<file path="src/rtl/smac_pkg.sv">
// -----------------------------------------------------------------------------
// smac_pkg
// Shared definitions for the SMAC accumulator and its output stage.
//   acc_w()  : width of a finished dot-product sum, also used by AC3 ports
//   slot_t   : accumulator slot index (AC3 w_en encoding)
//   SHIFT_W  : width of the requantisation shift amount
// -----------------------------------------------------------------------------
package smac_pkg;

    localparam int SHIFT_W = 5;

    typedef logic [1:0] slot_t;

    // One bit per doubling of group size, operand precisions, accumulation
    // length, plus a sign bit.
    function automatic int acc_w(input int m, input int pa, input int pw, input int mno);
        return $clog2(m) + pa + pw + $clog2(mno) + 1;
    endfunction

endpackage

</file>
<file path="src/rtl/smac_out_fifo.sv">
// -----------------------------------------------------------------------------
// smac_out_fifo
// Small synchronous FIFO with a registered head (no write-to-read bypass).
//   clk, rst    : clock, asynchronous active-high reset
//   push        : write push_data this cycle
//   push_data   : entry to store
//   pop_ready   : consumer accepts the head; a pop happens when head_valid too
//   head_valid  : FIFO not empty
//   head_data   : oldest entry, stable until popped
//   count       : number of stored entries (0..DEPTH)
// A push into a full FIFO is accepted only together with a pop.
// -----------------------------------------------------------------------------
module smac_out_fifo #(
    parameter int W     = 10,
    parameter int DEPTH = 4
) (
    input  logic                         clk,
    input  logic                         rst,
    input  logic                         push,
    input  logic [W-1:0]                 push_data,
    input  logic                         pop_ready,
    output logic                         head_valid,
    output logic [W-1:0]                 head_data,
    output logic [$clog2(DEPTH+1)-1:0]   count
);

    localparam int PTR_W = $clog2(DEPTH);
    localparam int CNT_W = $clog2(DEPTH+1);

    logic [W-1:0]     mem [DEPTH];
    logic [PTR_W-1:0] wr_ptr;
    logic [PTR_W-1:0] rd_ptr;
    logic             pop;
    logic             do_push;

    assign head_valid = (count != '0);
    assign head_data  = mem[rd_ptr];
    assign pop        = head_valid && pop_ready;
    // When full, the slot being written is the head being popped this cycle.
    assign do_push    = push && ((count != CNT_W'(DEPTH)) || pop);

    always_ff @(posedge clk or posedge rst) begin
        if (rst) begin
            // NOTE: the storage is reset on purpose: it is only a few entries
            // and the head must read as zero straight out of reset.
            for (int i = 0; i < DEPTH; i++) begin
                mem[i] <= '0;
            end
            wr_ptr <= '0;
            rd_ptr <= '0;
            count  <= '0;
        end else begin
            if (do_push) begin
                mem[wr_ptr] <= push_data;
                wr_ptr      <= wr_ptr + PTR_W'(1);
            end
            if (pop) begin
                rd_ptr <= rd_ptr + PTR_W'(1);
            end
            if (do_push && !pop) begin
                count <= count + CNT_W'(1);
            end else if (!do_push && pop) begin
                count <= count - CNT_W'(1);
            end
        end
    end

endmodule

</file>
<file path="src/rtl/smac_requant_out.sv">
// -----------------------------------------------------------------------------
// smac_requant_out
// Output stage behind the AC3 accumulator: bias add, round-half-up arithmetic
// right shift, optional ReLU, saturation to Pa bits, then an output FIFO.
//   clk, rst             : clock, asynchronous active-high reset
//   acc_valid/acc_ready  : finished sum handshake (acc_in, slot acc_sel)
//   bias_we/sel/in       : write one of the four per-slot bias registers
//   shift, relu_en       : requantisation controls (static while busy)
//   out_valid/out_ready  : activation handshake (out_data, tag out_slot)
//   sat_flag, drop_err   : sticky status, cleared by clr_flags
// Pipeline: S1 (bias add) -> S2 (requant) -> FIFO. The pipeline never stalls;
// acc_ready is issued from credits so every accepted sum has a FIFO slot.
// -----------------------------------------------------------------------------
module smac_requant_out
    import smac_pkg::*;
#(
    parameter int  M     = 16,
    parameter int  Pa    = 8,
    parameter int  Pw    = 4,
    parameter int  MNO   = 288,
    parameter int  DEPTH = 4,
    localparam int ACC_W = acc_w(M, Pa, Pw, MNO)
) (
    input  logic                     clk,
    input  logic                     rst,
    input  logic                     acc_valid,
    output logic                     acc_ready,
    input  slot_t                    acc_sel,
    input  logic signed [ACC_W-1:0]  acc_in,
    input  logic                     bias_we,
    input  slot_t                    bias_sel,
    input  logic signed [ACC_W-1:0]  bias_in,
    input  logic [SHIFT_W-1:0]       shift,
    input  logic                     relu_en,
    output logic                     out_valid,
    input  logic                     out_ready,
    output logic signed [Pa-1:0]     out_data,
    output slot_t                    out_slot,
    output logic                     sat_flag,
    output logic                     drop_err,
    input  logic                     clr_flags
);

    localparam int CNT_W    = $clog2(DEPTH+1);
    localparam int SAT_HI_I = 2**(Pa-1) - 1;
    localparam int SAT_LO_I = -(2**(Pa-1));
    localparam logic signed [ACC_W+1:0] SAT_HI = (ACC_W+2)'(SAT_HI_I);
    localparam logic signed [ACC_W+1:0] SAT_LO = (ACC_W+2)'(SAT_LO_I);

    logic signed [ACC_W-1:0] bias_q [4];

    logic                    s1_v;
    slot_t                   s1_slot;
    logic signed [ACC_W:0]   s1_sum;

    logic                    s2_v;
    slot_t                   s2_slot;
    logic signed [Pa-1:0]    s2_data;

    logic [CNT_W-1:0]        fifo_count;
    logic [CNT_W:0]          in_flight;
    logic                    accept;
    logic                    drop_event;

    logic signed [ACC_W+1:0] wide;
    logic signed [ACC_W+1:0] rnd;
    logic signed [ACC_W+1:0] sum2;
    logic signed [Pa-1:0]    requant;
    logic                    sat_hit;

    logic [Pa+1:0]           head;

    // Everything in S1, S2 or the FIFO holds a slot; refuse new sums once all
    // DEPTH slots are spoken for.
    assign in_flight  = {1'b0, fifo_count} + (CNT_W+1)'(s1_v) + (CNT_W+1)'(s2_v);
    assign acc_ready  = (in_flight < (CNT_W+1)'(DEPTH));
    assign accept     = acc_valid && acc_ready;
    assign drop_event = acc_valid && !acc_ready;

    // S2 requantisation arithmetic on the S1 register.
    always_comb begin
        // NOTE: every variable gets a default before any branch so no path
        // leaves a value held, which would infer a latch.
        wide    = {s1_sum[ACC_W], s1_sum};
        rnd     = '0;
        sat_hit = 1'b0;
        if (shift != '0) begin
            rnd = (ACC_W+2)'(1) << (shift - SHIFT_W'(1));
        end
        sum2    = (shift != '0) ? ((wide + rnd) >>> shift) : wide;
        requant = sum2[Pa-1:0];
        // ReLU takes priority and is not counted as saturation.
        if (relu_en && sum2[ACC_W+1]) begin
            requant = '0;
        end else if (sum2 > SAT_HI) begin
            requant = Pa'(SAT_HI_I);
            sat_hit = 1'b1;
        end else if (sum2 < SAT_LO) begin
            requant = Pa'(SAT_LO_I);
            sat_hit = 1'b1;
        end
    end

    always_ff @(posedge clk or posedge rst) begin
        if (rst) begin
            for (int i = 0; i < 4; i++) begin
                bias_q[i] <= '0;
            end
            s1_v     <= 1'b0;
            s1_slot  <= '0;
            s1_sum   <= '0;
            s2_v     <= 1'b0;
            s2_slot  <= '0;
            s2_data  <= '0;
            sat_flag <= 1'b0;
            drop_err <= 1'b0;
        end else begin
            // NOTE: non-blocking assignments throughout, so S1 reads the bias
            // value from before a same-cycle bias write.
            if (bias_we) begin
                bias_q[bias_sel] <= bias_in;
            end

            s1_v <= accept;
            if (accept) begin
                s1_slot <= acc_sel;
                s1_sum  <= {acc_in[ACC_W-1], acc_in}
                         + {bias_q[acc_sel][ACC_W-1], bias_q[acc_sel]};
            end

            s2_v <= s1_v;
            if (s1_v) begin
                s2_slot <= s1_slot;
                s2_data <= requant;
            end

            // Set events beat a same-cycle clear.
            if (s1_v && sat_hit) begin
                sat_flag <= 1'b1;
            end else if (clr_flags) begin
                sat_flag <= 1'b0;
            end

            if (drop_event) begin
                drop_err <= 1'b1;
            end else if (clr_flags) begin
                drop_err <= 1'b0;
            end
        end
    end

    smac_out_fifo #(
        .W     (Pa + 2),
        .DEPTH (DEPTH)
    ) u_fifo (
        .clk        (clk),
        .rst        (rst),
        .push       (s2_v),
        .push_data  ({s2_slot, s2_data}),
        .pop_ready  (out_ready),
        .head_valid (out_valid),
        .head_data  (head),
        .count      (fifo_count)
    );

    assign out_slot = head[Pa+1:Pa];
    assign out_data = head[Pa-1:0];

endmodule
</file>
<file path="config.mk">
export PLATFORM = ihp-sg13g2
export DESIGN_NAME = smac_requant_out
export DESIGN_NICKNAME = d
export VERILOG_FILES = /design/src/rtl/smac_pkg.sv /design/src/rtl/smac_out_fifo.sv /design/src/rtl/smac_requant_out.sv
export SDC_FILE = /design/constraint.sdc
export NUM_CORES = 1
export LEC_CHECK = 0
export BUFFER_PORTS_ARGS = -buffer_cell sg13g2_buf_2
export CORE_AREA = 22 22 227 230
export DETAILED_ROUTE_END_ITERATION = 8
export DIE_AREA = 0 0 249 252
export PLACE_DENSITY = 0.92
export SYNTH_ARGS = -nofsm -noshare
export SYNTH_HDL_FRONTEND = slang
export SYNTH_HIERARCHICAL = 1
export SYNTH_SLANG_ARGS = --single-unit
</file>
<file path="constraint.sdc">
create_clock -name clk -period 5 [get_ports clk]
set_clock_uncertainty 0.1 [all_clocks]
set_input_delay 0.75 -clock clk [delete_from_list [all_inputs] [get_ports clk]]
set_output_delay 0.75 -clock clk [all_outputs]
set_load 0.01 [all_outputs]
</file>
<file path="ihp-sg13g2_excerpts/config.mk">
# Excerpt of ihp-sg13g2/config.mk
# A value set with ?= is a default, which the design's own settings replace.
export DONT_USE_CELLS += \
sg13g2_lgcp_1 \
sg13g2_sighold \
sg13g2_slgcp_1 \
sg13g2_dfrbp_2
export CORE_MARGIN ?= 17.5
export PLACE_DENSITY ?= 0.65
export MIN_ROUTING_LAYER    ?= Metal2
export MAX_ROUTING_LAYER    ?= Metal5
</file>
<file path="ihp-sg13g2_excerpts/tech.lef">
# Excerpt of ihp-sg13g2/lef/sg13g2_tech.lef
LAYER Metal2
  TYPE ROUTING ;
  DIRECTION VERTICAL ;
  PITCH 0.48 ;
  WIDTH 0.20 ;
END Metal2
LAYER Metal3
  TYPE ROUTING ;
  DIRECTION HORIZONTAL ;
  PITCH 0.42 ;
  WIDTH 0.20 ;
END Metal3
LAYER Metal4
  TYPE ROUTING ;
  DIRECTION VERTICAL ;
  PITCH 0.48 ;
  WIDTH 0.20 ;
END Metal4
LAYER Metal5
  TYPE ROUTING ;
  DIRECTION HORIZONTAL ;
  PITCH 0.42 ;
  WIDTH 0.20 ;
END Metal5
# Excerpt of ihp-sg13g2/lef/sg13g2_stdcell.lef
SITE CoreSite
  CLASS CORE ;
  SIZE 0.48 BY 3.78 ;
END CoreSite
</file>
<file path="ihp-sg13g2_excerpts/setRC.tcl">
# Excerpt of ihp-sg13g2/setRC.tcl
# Resistance in kohm and capacitance in pF, per um of wire. Final timing uses extracted values instead.
set_layer_rc -layer Metal2 -resistance 2.53519E-03 -capacitance 1.69121E-04
set_layer_rc -layer Metal3 -resistance 1.54329E-03 -capacitance 1.82832E-04
set_layer_rc -layer Metal4 -resistance 6.31424E-04 -capacitance 1.66454E-04
set_layer_rc -layer Metal5 -resistance 6.84051E-04 -capacitance 8.57431E-05
set_wire_rc -signal -resistance 2.07259E-03 -capacitance 1.73072E-04
set_wire_rc -clock -resistance 2.48603E-03 -capacitance 1.44812E-04
</file>
<file path="ihp-sg13g2_excerpts/cells.lib">
/* Excerpt of the cell library that the flow read, with its values unchanged. It holds, for a
   selection of cell families, the type with the most total area after synthesis of run 1. It also
   covers part of the worst setup path after layout of run 1. Some of that path's arcs have their
   delay table, in full. Everything else is left out. */
/* ihp-sg13g2/lib/sg13g2_stdcell_typ_1p20V_25C.lib */
library (sg13g2_stdcell_typ_1p20V_25C) {
  delay_model : table_lookup;
  capacitive_load_unit (1,pf);
  leakage_power_unit : "1pW";
  time_unit : "1ns";
  voltage_unit : "1V";
  nom_temperature : 25;
  nom_voltage : 1.2;
  operating_conditions (sg13g2_stdcell_typ_1p20V_25C) {
    process : 1;
    temperature : 25;
    voltage : 1.2;
  }
  lu_table_template (TIMING_DELAY_7x7ds1) {
    variable_1 : input_net_transition;
    variable_2 : total_output_net_capacitance;
  }
  cell (sg13g2_buf_1) {
    area : 7.2576;
    cell_leakage_power : 110.317;
    pin (X) {
      direction : "output";
      function : "A";
    }
    pin (A) {
      direction : "input";
      capacitance : 0.00226339;
    }
  }
  cell (sg13g2_buf_2) {
    area : 9.072;
    pin (X) {
      direction : "output";
      function : "A";
      timing () {
        related_pin : "A";
        timing_sense : positive_unate;
        timing_type : combinational;
        cell_fall (TIMING_DELAY_7x7ds1) {
          index_1 ("0.0186, 0.0966, 0.174, 0.3294, 0.6408, 1.263, 2.5074");
          index_2 ("0.001, 0.0468, 0.078, 0.1296, 0.216, 0.36, 0.6");
          values ( \
            "0.0610477, 0.122568, 0.157706, 0.215185, 0.311077, 0.470558, 0.736255", \
            "0.0973287, 0.160149, 0.195372, 0.252816, 0.348678, 0.508213, 0.773823", \
            "0.121182, 0.185907, 0.221283, 0.278717, 0.374545, 0.533945, 0.799671", \
            "0.154834, 0.224317, 0.259635, 0.317004, 0.4127, 0.572011, 0.837483", \
            "0.200369, 0.278554, 0.314848, 0.371552, 0.466412, 0.625818, 0.890958", \
            "0.25536, 0.348347, 0.386094, 0.442896, 0.537948, 0.696205, 0.961124", \
            "0.323575, 0.436744, 0.478766, 0.539276, 0.635419, 0.794093, 1.05872" \
          );
        }
      }
    }
    pin (A) {
      direction : "input";
      capacitance : 0.00261926;
    }
  }
  cell (sg13g2_dfrbpq_1) {
    area : 48.9888;
    cell_leakage_power : 510.516;
    pin (Q) {
      direction : "output";
      function : "IQ";
    }
    pin (CLK) {
      direction : "input";
      capacitance : 0.00276968;
    }
    pin (D) {
      direction : "input";
      capacitance : 0.00141962;
    }
    pin (RESET_B) {
      direction : "input";
      capacitance : 0.00508666;
    }
    ff (IQ,IQN) {
      clear : "RESET_B'";
      clocked_on : "CLK";
      next_state : "D";
    }
  }
  cell (sg13g2_mux2_1) {
    area : 18.144;
    cell_leakage_power : 246.339;
    pin (X) {
      direction : "output";
      function : "(!S*A0)+(S*A1)";
    }
    pin (A0) {
      direction : "input";
      capacitance : 0.00278055;
    }
    pin (A1) {
      direction : "input";
      capacitance : 0.00288461;
    }
    pin (S) {
      direction : "input";
      capacitance : 0.00505031;
    }
  }
  cell (sg13g2_nor2b_2) {
    area : 12.7008;
    pin (Y) {
      direction : "output";
      function : "!(A+!B_N)";
      timing () {
        related_pin : "B_N";
        timing_sense : positive_unate;
        timing_type : combinational;
        cell_fall (TIMING_DELAY_7x7ds1) {
          index_1 ("0.0186, 0.0966, 0.174, 0.3294, 0.6408, 1.263, 2.5074");
          index_2 ("0.001, 0.0468, 0.078, 0.1296, 0.216, 0.36, 0.6");
          values ( \
            "0.0700496, 0.129777, 0.165906, 0.225027, 0.323606, 0.48757, 0.760409", \
            "0.10684, 0.167617, 0.203814, 0.262942, 0.361491, 0.525297, 0.798196", \
            "0.131482, 0.193655, 0.229943, 0.288948, 0.387458, 0.551188, 0.823979", \
            "0.167015, 0.232196, 0.268586, 0.327501, 0.425947, 0.58955, 0.86224", \
            "0.215332, 0.287361, 0.323522, 0.382323, 0.480558, 0.643812, 0.916196", \
            "0.274089, 0.357559, 0.395418, 0.454866, 0.552959, 0.715062, 0.986886", \
            "0.34411, 0.448151, 0.490401, 0.55192, 0.649445, 0.813403, 1.08365" \
          );
        }
      }
    }
    pin (A) {
      direction : "input";
      capacitance : 0.00567165;
    }
    pin (B_N) {
      direction : "input";
      capacitance : 0.00268047;
    }
  }
  cell (sg13g2_o21ai_1) {
    area : 9.072;
    cell_leakage_power : 126.64;
    pin (Y) {
      direction : "output";
      function : "!((A1+A2)*B1)";
      timing () {
        related_pin : "A2";
        timing_sense : negative_unate;
        timing_type : combinational;
        cell_fall (TIMING_DELAY_7x7ds1) {
          index_1 ("0.0186, 0.0966, 0.174, 0.3294, 0.6408, 1.263, 2.5074");
          index_2 ("0.001, 0.0234, 0.039, 0.0648, 0.108, 0.18, 0.3");
          values ( \
            "0.0393224, 0.133673, 0.19786, 0.304057, 0.481726, 0.777599, 1.27088", \
            "0.0625656, 0.168741, 0.233757, 0.340186, 0.518086, 0.81456, 1.30742", \
            "0.0752713, 0.197652, 0.26575, 0.373535, 0.551716, 0.848064, 1.34173", \
            "0.0903018, 0.244209, 0.320506, 0.435625, 0.617644, 0.914489, 1.40805", \
            "0.105905, 0.314431, 0.408094, 0.540585, 0.739224, 1.04678, 1.54334", \
            "0.119384, 0.412472, 0.536391, 0.703169, 0.938571, 1.28172, 1.80436", \
            "0.127418, 0.532428, 0.707497, 0.935265, 1.23622, 1.65535, 2.25106" \
          );
        }
      }
    }
    pin (A1) {
      direction : "input";
      capacitance : 0.00337155;
    }
    pin (A2) {
      direction : "input";
      capacitance : 0.0033406;
    }
    pin (B1) {
      direction : "input";
      capacitance : 0.00320963;
    }
  }
  cell (sg13g2_xnor2_1) {
    area : 14.5152;
    cell_leakage_power : 194.767;
    pin (Y) {
      direction : "output";
      function : "!(A^B)";
    }
    pin (A) {
      direction : "input";
      capacitance : 0.00562179;
    }
    pin (B) {
      direction : "input";
      capacitance : 0.00508831;
    }
  }
}
</file>
==> Word-level counts from Yosys, hierarchy flattened <==
Index checks and enable logic that the tools add are counted.
{ "totals": {"ff_bits": 194, "latchBits": 0, "ram_bits": 0, "rom_bits": 0, "inputBits": 68, "out_inout_bits": 14, "word_cells": 88, "n_memories": 0} }
{ "classes": {"n_addsub": 9, "mul": 0, "n_div": 0, "magnitude_cmp": 9, "n_eq_ne": 1, "n_shift": 2, "n_mux": 25, "bitwise_logic": 4, "reduce_logical": 19} }
{ "op_table": {"columns": ["op", "count"], "rows": [
  ["$bwmux W104", 1],
  ["$mux W26", 3],
  ["$mux W28", 2],
  ["$bmux W26 S2", 1],
  ["$demux W26 S2", 1],
  ["$bwmux W40", 1],
  ["$mux W10", 3],
  ["$add A27 B28 Y28", 1],
  ["$gt A28 B8 Y1 const B", 1],
  ["$lt A28 B8 Y1 const B", 1],
  ["$shl A1 B5 Y28 const A", 1],
  ["$sshr A28 B5 Y28", 1],
  ["$add A26 B26 Y27", 1],
  ["$mux W8", 3],
  ["$bmux W10 S2", 1],
  ["$demux W10 S2", 1],
  ["$ge A3 B3 Y1 const B", 4],
  ["$not A2 Y3", 4],
  ["$logic_and A1 B1 Y1", 10],
  ["$lt A3 B1 Y1 const B", 2],
  ["$mux W1", 6],
  ["$mux W3", 2],
  ["$reduce_bool A2 Y1", 3],
  ["$reduce_bool A5 Y1", 1],
  ["other kinds (11)", 14]
]} }

==> Logic depth before layout (Yosys ltp) <==
Gate-level depths: netlist of run 1.
{ "logic_depth": {"ltp_word": 12, "ltp_mapped": 29} }

==> Cells and area by module <==
The synthesis of run 1 kept the hierarchy.
{ "by_module_without_submodules": {"columns": ["mod", "n_inst", "cells_per_inst", "area_each_um2", "seq_area_each_um2"], "rows": [
  ["smac_requant_out", 1, 1443, 22228.9, 7201.4],
  ["smac_out_fifo", 1, 146, 3977.2, 2302.5]
]} }

==> Least setup slack after synthesis of run 1 <==
No wires, ideal clock.
{ "synth_timing": {"kind": "input -> register", "startpoint": "in shift[2]", "endpoint": "reg s2_data[0]", "t_arrival_ps": 3511, "setup_slack_ps": 1253, "cell_stages": 27, "path_buffers": 9, "cell_sequence": "buf_16 nor2b_2 buf_8 nand3_1 xnor2_1 nand3_1 buf_4 nand3_1 buf_8 a221oi_1 buf_4 or3_2 buf_8 and4_1 buf_8 o21ai_1 and2_1 mux4_1 buf_4 mux2_1 a221oi_1 and2_1 and4_1 a221oi_1 nor2_2 buf_8 a221oi_1"} }
{ "synth_via": {"elab_chain_cells": 10, "word_cells_on_any_way": 13} }
{ "synth_rtl": {"columns": ["element", "line", "text"], "rows": [
  ["from (decl)", "smac_requant_out.sv:33", "input logic [SHIFT_W-1:0] shift,"],
  ["$sub A5 B1 Y5", "smac_requant_out.sv:88", "rnd = (ACC_W+2)'(1) << (shift - SHIFT_W'(1));"],
  ["$shl A1 B5 Y28", "smac_requant_out.sv:88", null],
  ["$mux W28", "smac_requant_out.sv:87", "if (shift != '0) begin"],
  ["$add A27 B28 Y28", "smac_requant_out.sv:90", "sum2 = (shift != '0) ? ((wide + rnd) >>> shift) : wide;"],
  ["$sshr A28 B5 Y28", "smac_requant_out.sv:90", null],
  ["$mux W28 *", "smac_requant_out.sv:90", null],
  ["$lt A28 B8 Y1", "smac_requant_out.sv:98", "end else if (sum2 < SAT_LO) begin"],
  ["$mux W8", "smac_requant_out.sv:98", null],
  ["$mux W8", "smac_requant_out.sv:95", "end else if (sum2 > SAT_HI) begin"],
  ["$mux W8 *", "smac_requant_out.sv:93", "if (relu_en && sum2[ACC_W+1]) begin"],
  ["to (signal assigned)", "smac_requant_out.sv:134", "s2_data <= requant;"],
  ["to (decl)", "smac_requant_out.sv:58", "logic signed [Pa-1:0] s2_data;"]
]} }
Mark *: on every way between the ends. The rest lies on a longest branch, timed or not.
A chain may end at the register's enable or synchronous reset.

==> Final worst setup path of run 1 <==
{ "layout_timing": {"startpoint": "in shift[0]", "endpoint": "reg s2_data[1]"} }
The elaborated chain is that of the path after synthesis.

==> Use of the excerpt's cells after synthesis of run 1 <==
{ "synth_cell_usage": {"columns": ["cell_type", "count", "total_area_um2"], "rows": [
  ["dfrbpq_1", 194, 9503.8],
  ["mux2_1", 172, 3120.8],
  ["o21ai_1", 158, 1433.4],
  ["xnor2_1", 74, 1074.1],
  ["buf_1", 111, 805.6],
  ["buf_2", 36, 326.6],
  ["nor2b_2", 5, 63.5],
  ["other types (34)", 839, 9878.2],
  ["all cells", 1589, 26206.0]
]} }

==> Cell delays on the worst setup path of the routed design of run 1 <==
Loads are pin plus wire capacitance. Wire resistance can move a delay away from a plain table lookup.
{ "layout_path_start": {"kind": "input -> register", "port_arrival_ns": 0.7500} }
{ "layout_arcs": {"columns": ["cell_type", "arc", "edge_in_out", "input_wire_delay_ns", "input_transition_ns", "fanout", "output_load_pF", "cell_delay_ns", "out_arrival_ns"], "rows": [
  ["buf_2", "A->X", "fall->fall", 0.0001, 0.0002, 8, 0.0429, 0.1079, 0.8580],
  ["buf_2", "A->X", "fall->fall", 0.0010, 0.0777, 8, 0.0383, 0.1389, 0.9979],
  ["nor2b_2", "B_N->Y", "fall->fall", 0.0004, 0.0715, 6, 0.0347, 0.1392, 1.1375],
  ["a21oi_2", "A2->Y", "fall->rise", 0.0004, 0.0888, 2, 0.0108, 0.1057, 1.2435],
  ["o21ai_1", "A2->Y", "rise->fall", 0.0002, 0.0734, 4, 0.0151, 0.1204, 1.3640],
  ["nand3_1", "C->Y", "fall->rise", 0.0001, 0.1064, 4, 0.0186, 0.1268, 1.4910],
  ["nand3_1", "B->Y", "rise->fall", 0.0003, 0.1040, 6, 0.0316, 0.2747, 1.7660],
  ["a221oi_1", "B2->Y", "fall->rise", 0.0005, 0.2749, 4, 0.0263, 0.4234, 2.1899],
  ["or3_2", "A->X", "rise->rise", 0.0008, 0.3900, 5, 0.0254, 0.2528, 2.4435],
  ["and4_1", "C->X", "rise->rise", 0.0006, 0.0729, 6, 0.0284, 0.2530, 2.6972],
  ["o21ai_1", "A1->Y", "rise->fall", 0.0004, 0.1346, 4, 0.0177, 0.1632, 2.8608],
  ["xnor2_1", "B->Y", "fall->fall", 0.0001, 0.1280, 1, 0.0046, 0.1275, 2.9885],
  ["a221oi_1", "B1->Y", "fall->rise", 0.0000, 0.0579, 7, 0.0369, 0.4304, 3.4189],
  ["o21ai_1", "A2->Y", "rise->fall", 0.0002, 0.5082, 1, 0.0051, 0.1331, 3.5522],
  ["o21ai_1", "A2->Y", "fall->rise", 0.0001, 0.0963, 2, 0.0104, 0.1566, 3.7088],
  ["nand4_1", "C->Y", "rise->fall", 0.0001, 0.1397, 1, 0.0054, 0.1517, 3.8606],
  ["a221oi_1", "C1->Y", "fall->rise", 0.0001, 0.1052, 1, 0.0100, 0.1607, 4.0214],
  ["a221oi_1", "B1->Y", "rise->fall", 0.0002, 0.1911, 2, 0.0147, 0.1774, 4.1990],
  ["nor2_2", "B->Y", "fall->rise", 0.0002, 0.1491, 7, 0.0318, 0.1791, 4.3782],
  ["a221oi_1", "B1->Y", "rise->fall", 0.0004, 0.1586, 1, 0.0066, 0.1234, 4.5020]
]} }
{ "layout_capture": {"t_arrival_ns": 4.5021, "required_time_ns": 5.1311, "setup_slack_ns": 0.6290} }

==> qor.yml, run 1 <==
timing:
  slew_headroom_pct: 75.04
  min_period_ps: 4371
  drv_fanout: 1
  max_freq_mhz: 228.8
  rsz0062_at_grt: "false"
  worst_slack_ps: 629.0
  worst_slew_pin_slew_ps: 626.0
  setup-tns-final_ps: 0
  setup_viol: 0
  fin_crit_sh_pct: 87.42
  slew_viol_final: 0
  hold_viol_final: 0
synth:
  yosysTopAreaCellShare_pct: 36.27
  syn_avg_cell_area_um2: 16.49
  syn-cell-area_um2: 26210
  synth_common_cells: "194 x dfrbpq_1, 172 x mux2_1, 158 x o21ai_1"
  ys_ff_latch: 194
  seq_area_frac_synth_pct: 36.27
  syn-num-nets: 1657
  yosys_warnings: 4
  synthDistinctLibCells: 41
  synth_largest_area_cell: "dfrbpq_1"
  synthTopCellsByArea: "dfrbpq_1 36%, mux2_1 12%, mux4_1 7.4%"
  synthCells: 1589
  synth_ff_type: "dfrbpq_1"
  synth_most_common_cell: "dfrbpq_1"
clock_network:
  cts_tree: "done"
  cts_setup_buffers: 0
  cts_resized: 0
  clk_pin_slew_worst_paths_ps: 30
  cts_made_buffers: 49
  htree_levels: 5
  cts_root_buffer: "buf_8"
  cts_max_path_buffers: 3
  clkLatencyLatePin_ps: 380
  clock_sinks: 194
  ctsHoldBuffers: 0
power:
  peakVddDrop_mv: 4.139
  power_uw: 6701
  powerDensity_nw_per_um2: 244.9
  p_leak_uw: 1.112
critical_path:
  crit_required_ps: 5130
  crit_fanout: 8
  critPathArrivalTime_ps: 4500
  startpoint_type: "input pin"
  critPathCapture: "s2_data[1]$_DFFE_PP0P_"
  cp-startpoint: "shift[0]"
  ff2ff_path_depth: 17
  critPathKind: "input pin to flop"
  reg2reg_slack_ps: 1190
  r2r-end: "s2_data[1]$_DFFE_PP0P_"
  cp-end-kind: "flop"
  r2r-start: "s1_sum[1]$_DFFE_PP0P_"
global_routing:
  grt_usage_pct: 12.27
  grt_pass1_wl_um: 90830
  overflow: 0
  grt_max_degree: 17
  grt_pass1_vias: 12560
  antenna_found_initial: 0
die:
  rows: 54
  dieArea_um2: 62750
  start_util_pct: 62.79
  ios: 82
  core_area_um2: 41740
  n_tap_cell: 0
  chipWidth_um: 249
  fp.dieH_um: 252
detailed_routing:
  drc: 0
  wl_per_cell_um: 35.57
  first_pass_iters: 5
  ant_nets: 0
  vias_per_cell: 7.917
  finalWirelength_um: 59190
  vias: 13170
  drt_iter0_markers: 1179
placed_design:
  port_buffers: 81
  place_ws_ps: 458.3
  hpwlAfterDp_um: 42600
  routabilityCongestion: 0.5464
flow_run:
  max_cap_violations: 0
status:
  violations: "max-fanout violations"
  status: "complete, but fails checks"
hold_path:
  hold_path.class: "flop to flop"
layout:
  final_layout_size_suffix_gt1_share_pct: 10.10
  fin_nets: 1732
  diodes: 0
  syn_to_final_growth_pct: 4.417
worst min-delay path by stage:
stage | startpoint | end | slack [ps] | cells past startpoint
2_1_floorplan | s1_v$_DFF_PP0_ | s2_v$_DFF_PP0_ | 90 | 0
3_3_place_gp | s1_sum[22]$_DFFE_PP0P_ | s1_sum[22]$_DFFE_PP0P_ | 180 | 2
3_5_place_dp | drop_err$_DFFE_PP0P_ | drop_err$_DFFE_PP0P_ | 180 | 2
4_1_cts | drop_err$_DFFE_PP0P_ | drop_err$_DFFE_PP0P_ | 190 | 2
5_1_grt | drop_err$_DFFE_PP0P_ | drop_err$_DFFE_PP0P_ | 200 | 2
6_report | drop_err$_DFFE_PP0P_ | drop_err$_DFFE_PP0P_ | 190 | 2
cell usage in the layout (no fill, tap or decap), drive strengths merged, types with 24 or more instances in the layout:
master    n
buf     268
dfrbpq  194
mux2    172
o21ai   158
nand2   113
nor2     95
a21oi    81
xnor2    74
inv      61
nand3    56
mux4     51
and2     46
a221oi   37
nor3     36
a22oi    31
nor2b    24
per-stage QoR:
step           utilization, %  instance area (um2)  cells  hold slack [ps]
2_1_floorplan               -                26210   1589            91.07
3_3_place_gp            61.93                25850   1613            179.3
3_5_place_dp            61.93                25850   1613            181.4
4_1_cts                 65.56                27360   1664            189.6
5_1_grt                 65.56                27360   1664            195.1
6_report                65.56                27360   1664            186.7
layout make-up:
cell class	count	area (um2)
multi-input combinational	1141	14280
clock buffer	49	1504
inverter	59	326.6
clock inverter	2	10.89
timing repair buffer	219	1740
sequential	194	9504
fill	1856	14370
flip-flops by register name (all words and copies together), names as in the netlist, 3 cells and up:
name / count
bias_q: 104
u_fifo/mem: 40
s1_sum: 27
s2_data: 8
u_fifo/count: 3
metal layers:
metal,global-route usage (%),wire length (um)
Metal5,0,117
Metal4,2.257,7122
Metal2,31.77,28570
Metal3,16.83,23380
where the power goes:
part           total (uW)  switching (uW)  internal (uW)
clock                1460             511            952
combinational        2150            1150            997
sequential           3090             314           2780
total                6700            1970           4730
cells by family after synthesis:
kind of cell | synth area share, %
multiplexers | 19.32
XOR/XNOR | 5.151
flip-flops | 36.27
AO/OA/AOI/OAI | 12.80
AND/OR/NAND/NOR | 17.21
buffers and inverters | 9.250
critical path, stage by stage:
cell,delay [ps]
buf_2,110
buf_2,140
nor2b_2,140
a21oi_2,110
o21ai_1,120
nand3_1,130
nand3_1,270
a221oi_1,420
or3_2,250
and4_1,250
o21ai_1,160
xnor2_1,130
a221oi_1,430
o21ai_1,130
o21ai_1,160
nand4_1,150
a221oi_1,160
a221oi_1,180
nor2_2,180
a221oi_1,120
Note: power is estimated with default switching activity, not from simulation.
==> run 2, diff against run 1 <==
- CORE_AREA: 22 22 227 230 -> 22 22 229 232
- DIE_AREA: 0 0 249 252 -> 0 0 251 254
- SYNTH_HIERARCHICAL: 1 -> unset
==> run 2 against run 1 <==
Critical path depth decreased by 1. Sequential cell count unchanged. Register-to-register slack improved by 30 ps. The flow still finishes with violations (max-fanout violations). Total power decreased by 0.57%. Final area increased by 2.0%. Sequential power decreased by 2%.
==> qor.yml, run 2 <==
synth:
  yosys_warnings: 1  # was 4
  synth_ff_type: "dfrbpq_1"  # unchanged
  yosysTopAreaCellShare_pct: 35.69  # was 36.27%
  synthDistinctLibCells: 39  # was 41
  seq_area_frac_synth_pct: 35.69  # was 36.27%
  syn-cell-area_um2: 26630  # was 26210 um2
  syn_avg_cell_area_um2: 15.85  # was 16.49 um2
  synth_common_cells: "194 x dfrbpq_1, 185 x mux2_1, 157 x buf_1"  # was 194 x dfrbpq_1, 172 x mux2_1, 158 x o21ai_1
  synthTopCellsByArea: "dfrbpq_1 36%, mux2_1 13%, mux4_1 6.3%"  # was dfrbpq_1 36%, mux2_1 12%, mux4_1 7.4%
  synthCells: 1680  # was 1589
  synth_most_common_cell: "dfrbpq_1"  # unchanged
  syn-num-nets: 1748  # was 1657
  ys_ff_latch: 194  # unchanged
  synth_largest_area_cell: "dfrbpq_1"  # unchanged
die:
  core_area_um2: 43010  # was 41740 um2
  rows: 55  # was 54
  ios: 82  # unchanged
  fp.dieH_um: 254  # was 252 um
  dieArea_um2: 63750  # was 62750 um2
  n_tap_cell: 0  # unchanged
  start_util_pct: 61.92  # was 62.79%
  chipWidth_um: 251  # was 249 um
power:
  switching_share_pct: 29.92  # was 29.46%
  p_switching_uw: 1994  # was 1974 uW
  clockPowerShare_pct: 22.0  # was 21.8%
  seqPwrFrac_pct: 45.6  # was 46.1%
  internal_power_uw: 4668  # was 4726 uW
  peakVddDrop_mv: 3.602  # was 4.139 mV
  powerDensity_nw_per_um2: 238.7  # was 244.9 nW/um2
  power_frac_comb_pct: 32.4  # was 32.0%
  p_leak_uw: 1.159  # was 1.112 uW
  power_uw: 6663  # was 6701 uW
flow_run:
  max_cap_violations: 0  # unchanged
critical_path:
  crit_path_cell_trace: "buf_2, buf_1, buf_1, nor2_1, a22oi_1, or2_1, a221oi_1, a21o_2, a21o_2, buf_1, a22oi_1, mux2_1, or4_1, mux4_1, nor4_2, and4_1, nand3_1, a22oi_1, o21ai_1"  # was buf_2, buf_2, nor2b_2, a21oi_2, o21ai_1, nand3_1, nand3_1, a221oi_1, or3_2, and4_1, o21ai_1, xnor2_1, a221oi_1, o21ai_1, o21ai_1, nand4_1, a221oi_1, a221oi_1, nor2_2, a221oi_1
  crit_fanout: 8  # unchanged
  cp.buffers_inverters: 4  # was 2
  critPathKind: "input pin to flop"  # unchanged
  cp-end-kind: "flop"  # unchanged
  crit_required_ps: 5140  # was 5130 ps
  worst_path_max_delay_cell: "a221oi_1"  # unchanged
  startpoint_type: "input pin"  # unchanged
  critPathTopFamily: "compound AO/OA/AOI/OAI gates"  # unchanged
  critPathArrivalTime_ps: 4640  # was 4500 ps
  max_stage_delay_ps: 380  # was 430 ps
detailed_routing:
  ant_nets: 0  # unchanged
  finalWirelength_um: 61980  # was 59190 um
  drt_iter0_markers: 1608  # was 1179
  wl_metal2_um: 29510  # was 28570 um
  vias: 13880  # was 13170
  drc: 0  # unchanged
  wl_metal3_um: 24160  # was 23380 um
  route.metal4.wl_um: 8059  # was 7122 um
  vias_per_cell: 7.947  # was 7.917
  first_pass_iters: 5  # unchanged
  wl_per_cell_um: 35.50  # was 35.57 um
timing:
  max_freq_mhz: 222.4  # was 228.8 MHz
  min_period_ps: 4496  # was 4371 ps
  hold_viol_final: 0  # unchanged
  fin_crit_sh_pct: 89.92  # was 87.42%
  drv_fanout: 1  # unchanged
  setup-tns-final_ps: 0  # unchanged
  slew_viol_final: 0  # unchanged
  rsz0062_at_grt: "false"  # unchanged
  worst_slew_pin_slew_ps: 511.0  # was 626.0 ps
  slew_headroom_pct: 79.62  # was 75.04%
  setup_viol: 0  # unchanged
clock_network:
  cts_made_buffers: 49  # unchanged
  cts_tree: "done"  # unchanged
  cts_setup_buffers: 0  # unchanged
  cts_resized: 0  # unchanged
  clock_sinks: 194  # unchanged
  cts_max_path_buffers: 3  # unchanged
  cts_root_buffer: "buf_8"  # unchanged
  htree_levels: 5  # unchanged
  clkLatencyLatePin_ps: 380  # about the same
  clk_pin_slew_worst_paths_ps: 30  # about the same
  ctsHoldBuffers: 0  # unchanged
global_routing:
  grt_max_degree: 17  # unchanged
  grt_pass1_vias: 12980  # was 12560
  grt_usage_pct: 12.69  # was 12.27%
  antenna_found_initial: 0  # unchanged
  grt_pass1_wl_um: 94220  # was 90830 um
  overflow: 0  # unchanged
layout:
  final_layout_size_suffix_gt1_share_pct: 8.648  # was 10.10%
  final_common_cell: "dfrbpq_1"  # unchanged
  diodes: 0  # unchanged
  regMostFlops: "bias_q"  # unchanged
  fin_nets: 1814  # was 1732
  syn_to_final_growth_pct: 4.809  # was 4.417%
  largest_reg_flops: 104  # unchanged
  reg.largest.list: "bias_q x104, u_fifo.mem x40, s1_sum x27"  # was bias_q x104, u_fifo/mem x40, s1_sum x27
  layout_common_cells: "194 x dfrbpq_1, 185 x mux2_1, 157 x buf_1"  # was 194 x dfrbpq_1, 172 x mux2_1, 158 x o21ai_1
placed_design:
  routabilityCongestion: 0.5815  # was 0.5464
  port_buffers: 81  # unchanged
  hpwlAfterDp_um: 44960  # was 42600 um
status:
  violations: "max-fanout violations"  # unchanged
  status: "complete, but fails checks"  # unchanged
hold_path:
  hold_path.class: "flop to flop"  # unchanged
-- run 2: cell types whose count changed in the layout (fill, tap and decap cells not counted), sizes merged, moves of 9 or more --
cell / change
nand2: +20
nand3: -10
a21o: +11
nor2: +19
nor2b: -9
a21oi: +14
xnor2: -10
nor3: +9
mux2: +14
buf: +20
inv: -10
-- run 2: path summary, 6_finish.rpt --
check	end	from	slack, ps	depth (start not counted)
setup / recovery	s2_data[2]$_DFFE_PP0P_	shift[0]	500	19
hold / removal	s1_sum[4]$_DFFE_PP0P_	s1_sum[4]$_DFFE_PP0P_	180	2
min in group asynchronous	u_fifo.count[0]$_DFFE_PP0P_	rst	600	2
hold reg to reg	s1_sum[4]$_DFFE_PP0P_	s1_sum[4]$_DFFE_PP0P_	180	2
setup reg to reg	s2_data[2]$_DFFE_PP0P_	s1_sum[4]$_DFFE_PP0P_	1220	19
max in group asynchronous	bias_q[9]$_DFFE_PP0P_	rst	2820	7
-- run 2: layout make-up --
cell class	instances	area, um2
Clock inverter	2	10.89
Timing Repair Buffer	239	1883
Inverter	49	272.2
Multi-Input combinational cell	1213	14740
Clock buffer	49	1504
Fill cell	1924	15100
Sequential cell	194	9504
-- run 2: power by group through the flow --
stage	clock network (uW)	registers, uW	logic, uW
2_1_floorplan	0	2870	1770
3_3_place_gp	0	3000	1970
3_5_place_dp	0	3040	2060
4_1_cts	1470	3030	2110
5_1_grt	1530	3080	2320
6_report	1470	3040	2160
-- run 2: kinds of logic after synthesis --
logic type	share of synthesized area [%]
XOR/XNOR	4.415
flip-flops	35.69
AO/OA/AOI/OAI	13.37
AND/OR/NAND/NOR	18.59
buffers and inverters	8.972
multiplexers	18.97
-- run 2: tightest hold or removal path: cells and delay by family (launching register included) --
kind               cells  cell delay, ps
and+or+nand+nor        1              30
AOI/OAI and AO/OA      1              40
DFF                    1             170
-- run 2: routing by layer --
layer   track usage (%)  share of wire, %
Metal4            1.914                13
Metal3            17.32                39
Metal5                0              0.40
Metal2            33.39                48
-- run 2: through the flow --
stage               hold slack (ps)  area [um2]  cells  utilization [%]  setup WS (ps)
floorplan                     92.21       26630   1680                -          651.7
global placement              170.0       26400   1695            61.38          587.4
global route                  205.8       27910   1746            64.90          396.1
CTS                           182.4       27910   1746            64.90          695.3
finish                        177.3       27910   1746            64.90          503.9
detailed placement            174.7       26400   1695            61.38          400.1
==> run 3, diff against run 2 <==
- CORE_AREA: 22 22 229 232 -> 35 35 242 245
- DIE_AREA: 0 0 251 254 -> 0 0 277 280
==> run 3 against run 2 <==
The run still ends with max-fanout violations unresolved. Critical path depth up 1. Utilization up 1.1 points. First-iteration DRC count down 23%. Clock power about the same. Die area up 22%. Final area down 0.14%. Wire length up 3.0%. Sequential cell count unchanged. Total power up 0.53%. Sequential power about the same. Non-clock buffer count down 5. Register-to-register slack worse by 60 ps. Largest cell class unchanged. Largest power group unchanged.
==> qor.yml, run 3 (synthesis gave the netlist of run 2 again) <==
die:
  chipWidth_um: 277  # was 251 um
  start_util_pct: 63.07  # was 61.92%
  ios: 82  # unchanged
  dieArea_um2: 77560  # was 63750 um2
  fp.dieH_um: 280  # was 254 um
  core_area_um2: 42230  # was 43010 um2
  n_tap_cell: 0  # unchanged
  rows: 54  # was 55
critical_path:
  critPathTopFamily: "compound AO/OA/AOI/OAI gates"  # unchanged
  crit_fanout: 7  # was 8
  critPathKind: "input pin to flop"  # unchanged
  crit_path_cell_trace: "buf_2, buf_1, buf_1, nand2_2, nor3_2, xnor2_1, or2_1, a221oi_1, a21o_2, a21o_2, buf_1, a22oi_1, mux2_1, or4_1, mux4_1, nor4_2, and4_1, nand4_1, a221oi_1, o21ai_1"  # was buf_2, buf_1, buf_1, nor2_1, a22oi_1, or2_1, a221oi_1, a21o_2, a21o_2, buf_1, a22oi_1, mux2_1, or4_1, mux4_1, nor4_2, and4_1, nand3_1, a22oi_1, o21ai_1
  cp.buffers_inverters: 4  # unchanged
  crit_required_ps: 5130  # was 5140 ps
  cp_common_cell: "buf_1"
  worst_path_max_delay_cell: "a221oi_1"  # unchanged
  cp-end-kind: "flop"  # unchanged
  max_stage_delay_ps: 380  # about the same
  startpoint_type: "input pin"  # unchanged
  critPathArrivalTime_ps: 4530  # was 4640 ps
status:
  status: "complete, but fails checks"  # unchanged
  violations: "max-fanout violations"  # unchanged
clock_network:
  cts_root_buffer: "buf_8"  # unchanged
  cts_max_path_buffers: 3  # unchanged
  clock_sinks: 194  # unchanged
  clk_pin_slew_worst_paths_ps: 30  # about the same
  ctsHoldBuffers: 0  # unchanged
  cts_setup_buffers: 0  # unchanged
  clkLatencyLatePin_ps: 390  # was 380 ps
  cts_tree: "done"  # unchanged
  htree_levels: 5  # unchanged
  cts_resized: 0  # unchanged
  cts_made_buffers: 49  # unchanged
detailed_routing:
  first_pass_iters: 5  # unchanged
  wl_per_cell_um: 36.69  # was 35.50 um
  finalWirelength_um: 63870  # was 61980 um
  drt_iter0_markers: 1231  # was 1608
  vias_per_cell: 8.017  # was 7.947
  ant_nets: 0  # unchanged
  vias: 13960  # was 13880
  drc: 0  # unchanged
layout:
  multi_input_area_um2: 14740  # unchanged
  fill_cells: 1835  # was 1924
  layout_common_cells: "194 x dfrbpq_1, 185 x mux2_1, 154 x o21ai_1"  # was 194 x dfrbpq_1, 185 x mux2_1, 157 x buf_1
  fin_nets: 1809  # was 1814
  syn_to_final_growth_pct: 4.666  # was 4.809%
  ff_latch_area_um2: 9504  # unchanged
  largest_reg_flops: 104  # unchanged
  final_common_cell: "dfrbpq_1"  # unchanged
  final_layout_size_suffix_gt1_share_pct: 8.616  # was 8.648%
  diodes: 0  # unchanged
  regMostFlops: "bias_q"  # unchanged
  reg.largest.list: "bias_q x104, u_fifo.mem x40, s1_sum x27"  # unchanged
global_routing:
  grt_max_degree: 17  # unchanged
  antenna_found_initial: 0  # unchanged
  overflow: 0  # unchanged
  grt_pass1_vias: 13070  # was 12980
  grt_pass1_wl_um: 96700  # was 94220 um
  grt_usage_pct: 10.62  # was 12.69%
power:
  peakVddDrop_mv: 4.914  # was 3.602 mV
  p_leak_uw: 1.118  # was 1.159 uW
  powerDensity_nw_per_um2: 240.3  # was 238.7 nW/um2
  power_uw: 6698  # was 6663 uW
timing:
  setup_viol: 0  # unchanged
  min_period_ps: 4398  # was 4496 ps
  setup-tns-final_ps: 0  # unchanged
  worst_slack_ps: 602.4  # was 503.9 ps
  max_freq_mhz: 227.4  # was 222.4 MHz
  hold_viol_final: 0  # unchanged
  slew_viol_final: 0  # unchanged
  fin_crit_sh_pct: 87.95  # was 89.92%
  rsz0062_at_grt: "false"  # unchanged
  slew_headroom_pct: 76.19  # was 79.62%
  worst_slew_pin_slew_ps: 597.0  # was 511.0 ps
  drv_fanout: 1  # unchanged
placed_design:
  place_ws_ps: 490.2  # was 400.1 ps
  routabilityCongestion: 0.5383  # was 0.5815
  port_buffers: 81  # unchanged
  hpwlAfterDp_um: 45130  # was 44960 um
hold_path:
  hold_path.class: "flop to flop"  # unchanged
flow_run:
  max_cap_violations: 0  # unchanged
-- run 3: worst reg2reg max path, stage by stage (launching register included) --
cell and delay [ps]:
dfrbpq_1 190, buf_1 160, nand4_1 140, nor4_1 200, a21oi_1 80, a221oi_1 200, buf_1 180, buf_1 180
a21oi_1 140, nor3_1 170, or3_1 140, nand4_1 280, nand2_1 170, nand3_1 200, a221oi_1 180, nand4_1 200
and2_1 140, nor4_2 160, o21ai_1 270, o21ai_1 210
-- run 3: area by class of cell --
class	instances	area share, %
clock buffers	49	5.396
clock inverters	2	0.03905
inverters	49	0.9763
multi-input cells	1213	52.88
flip-flops and latches	194	34.09
repair buffers	234	6.619
-- run 3: path summary, 6_finish.rpt --
kind / start / end / slack (ps) / depth (start not counted)
min in group asynchronous: rst / u_fifo.count[1]$_DFFE_PP0P_ / 790 / 3
max in group asynchronous: rst / s1_sum[24]$_DFFE_PP0P_ / 3130 / 6
worst min-delay path: s1_sum[5]$_DFFE_PP0P_ / s1_sum[5]$_DFFE_PP0P_ / 190 / 2
worst max-delay path: shift[0] / s2_data[4]$_DFFE_PP0P_ / 600 / 20
worst min register to register: s1_sum[5]$_DFFE_PP0P_ / s1_sum[5]$_DFFE_PP0P_ / 190 / 2
worst max register to register: s1_sum[4]$_DFFE_PP0P_ / s2_data[4]$_DFFE_PP0P_ / 1160 / 19
-- run 3: per-stage QoR --
stage / util [%] / cells / hold WS, ps / cell area [um2]
2_1_floorplan: - / 1680 / 92.21 / 26630
3_3_place_gp: 62.43 / 1690 / 172.4 / 26360
3_5_place_dp: 62.43 / 1690 / 176.8 / 26360
4_1_cts: 66.01 / 1741 / 193.5 / 27880
5_1_grt: 66.01 / 1741 / 200.0 / 27880
6_report: 66.01 / 1741 / 191.3 / 27880
-- run 3: layer usage --
metal / global-route usage [%] / up-vias / routed length, um
Metal3: 14.85 / 1163 / 25720
Metal4: 1.640 / 16 / 8129
Metal2: 27.57 / 6572 / 29940
Metal5: 0 / - / 80
Metal1: - / 6206 / -
-- run 3: where the power goes --
group	internal (uW)	switching [uW]	total (uW)
logic	969	1210	2180
clock network	952	523	1480
registers	2750	296	3040
total	4670	2030	6700
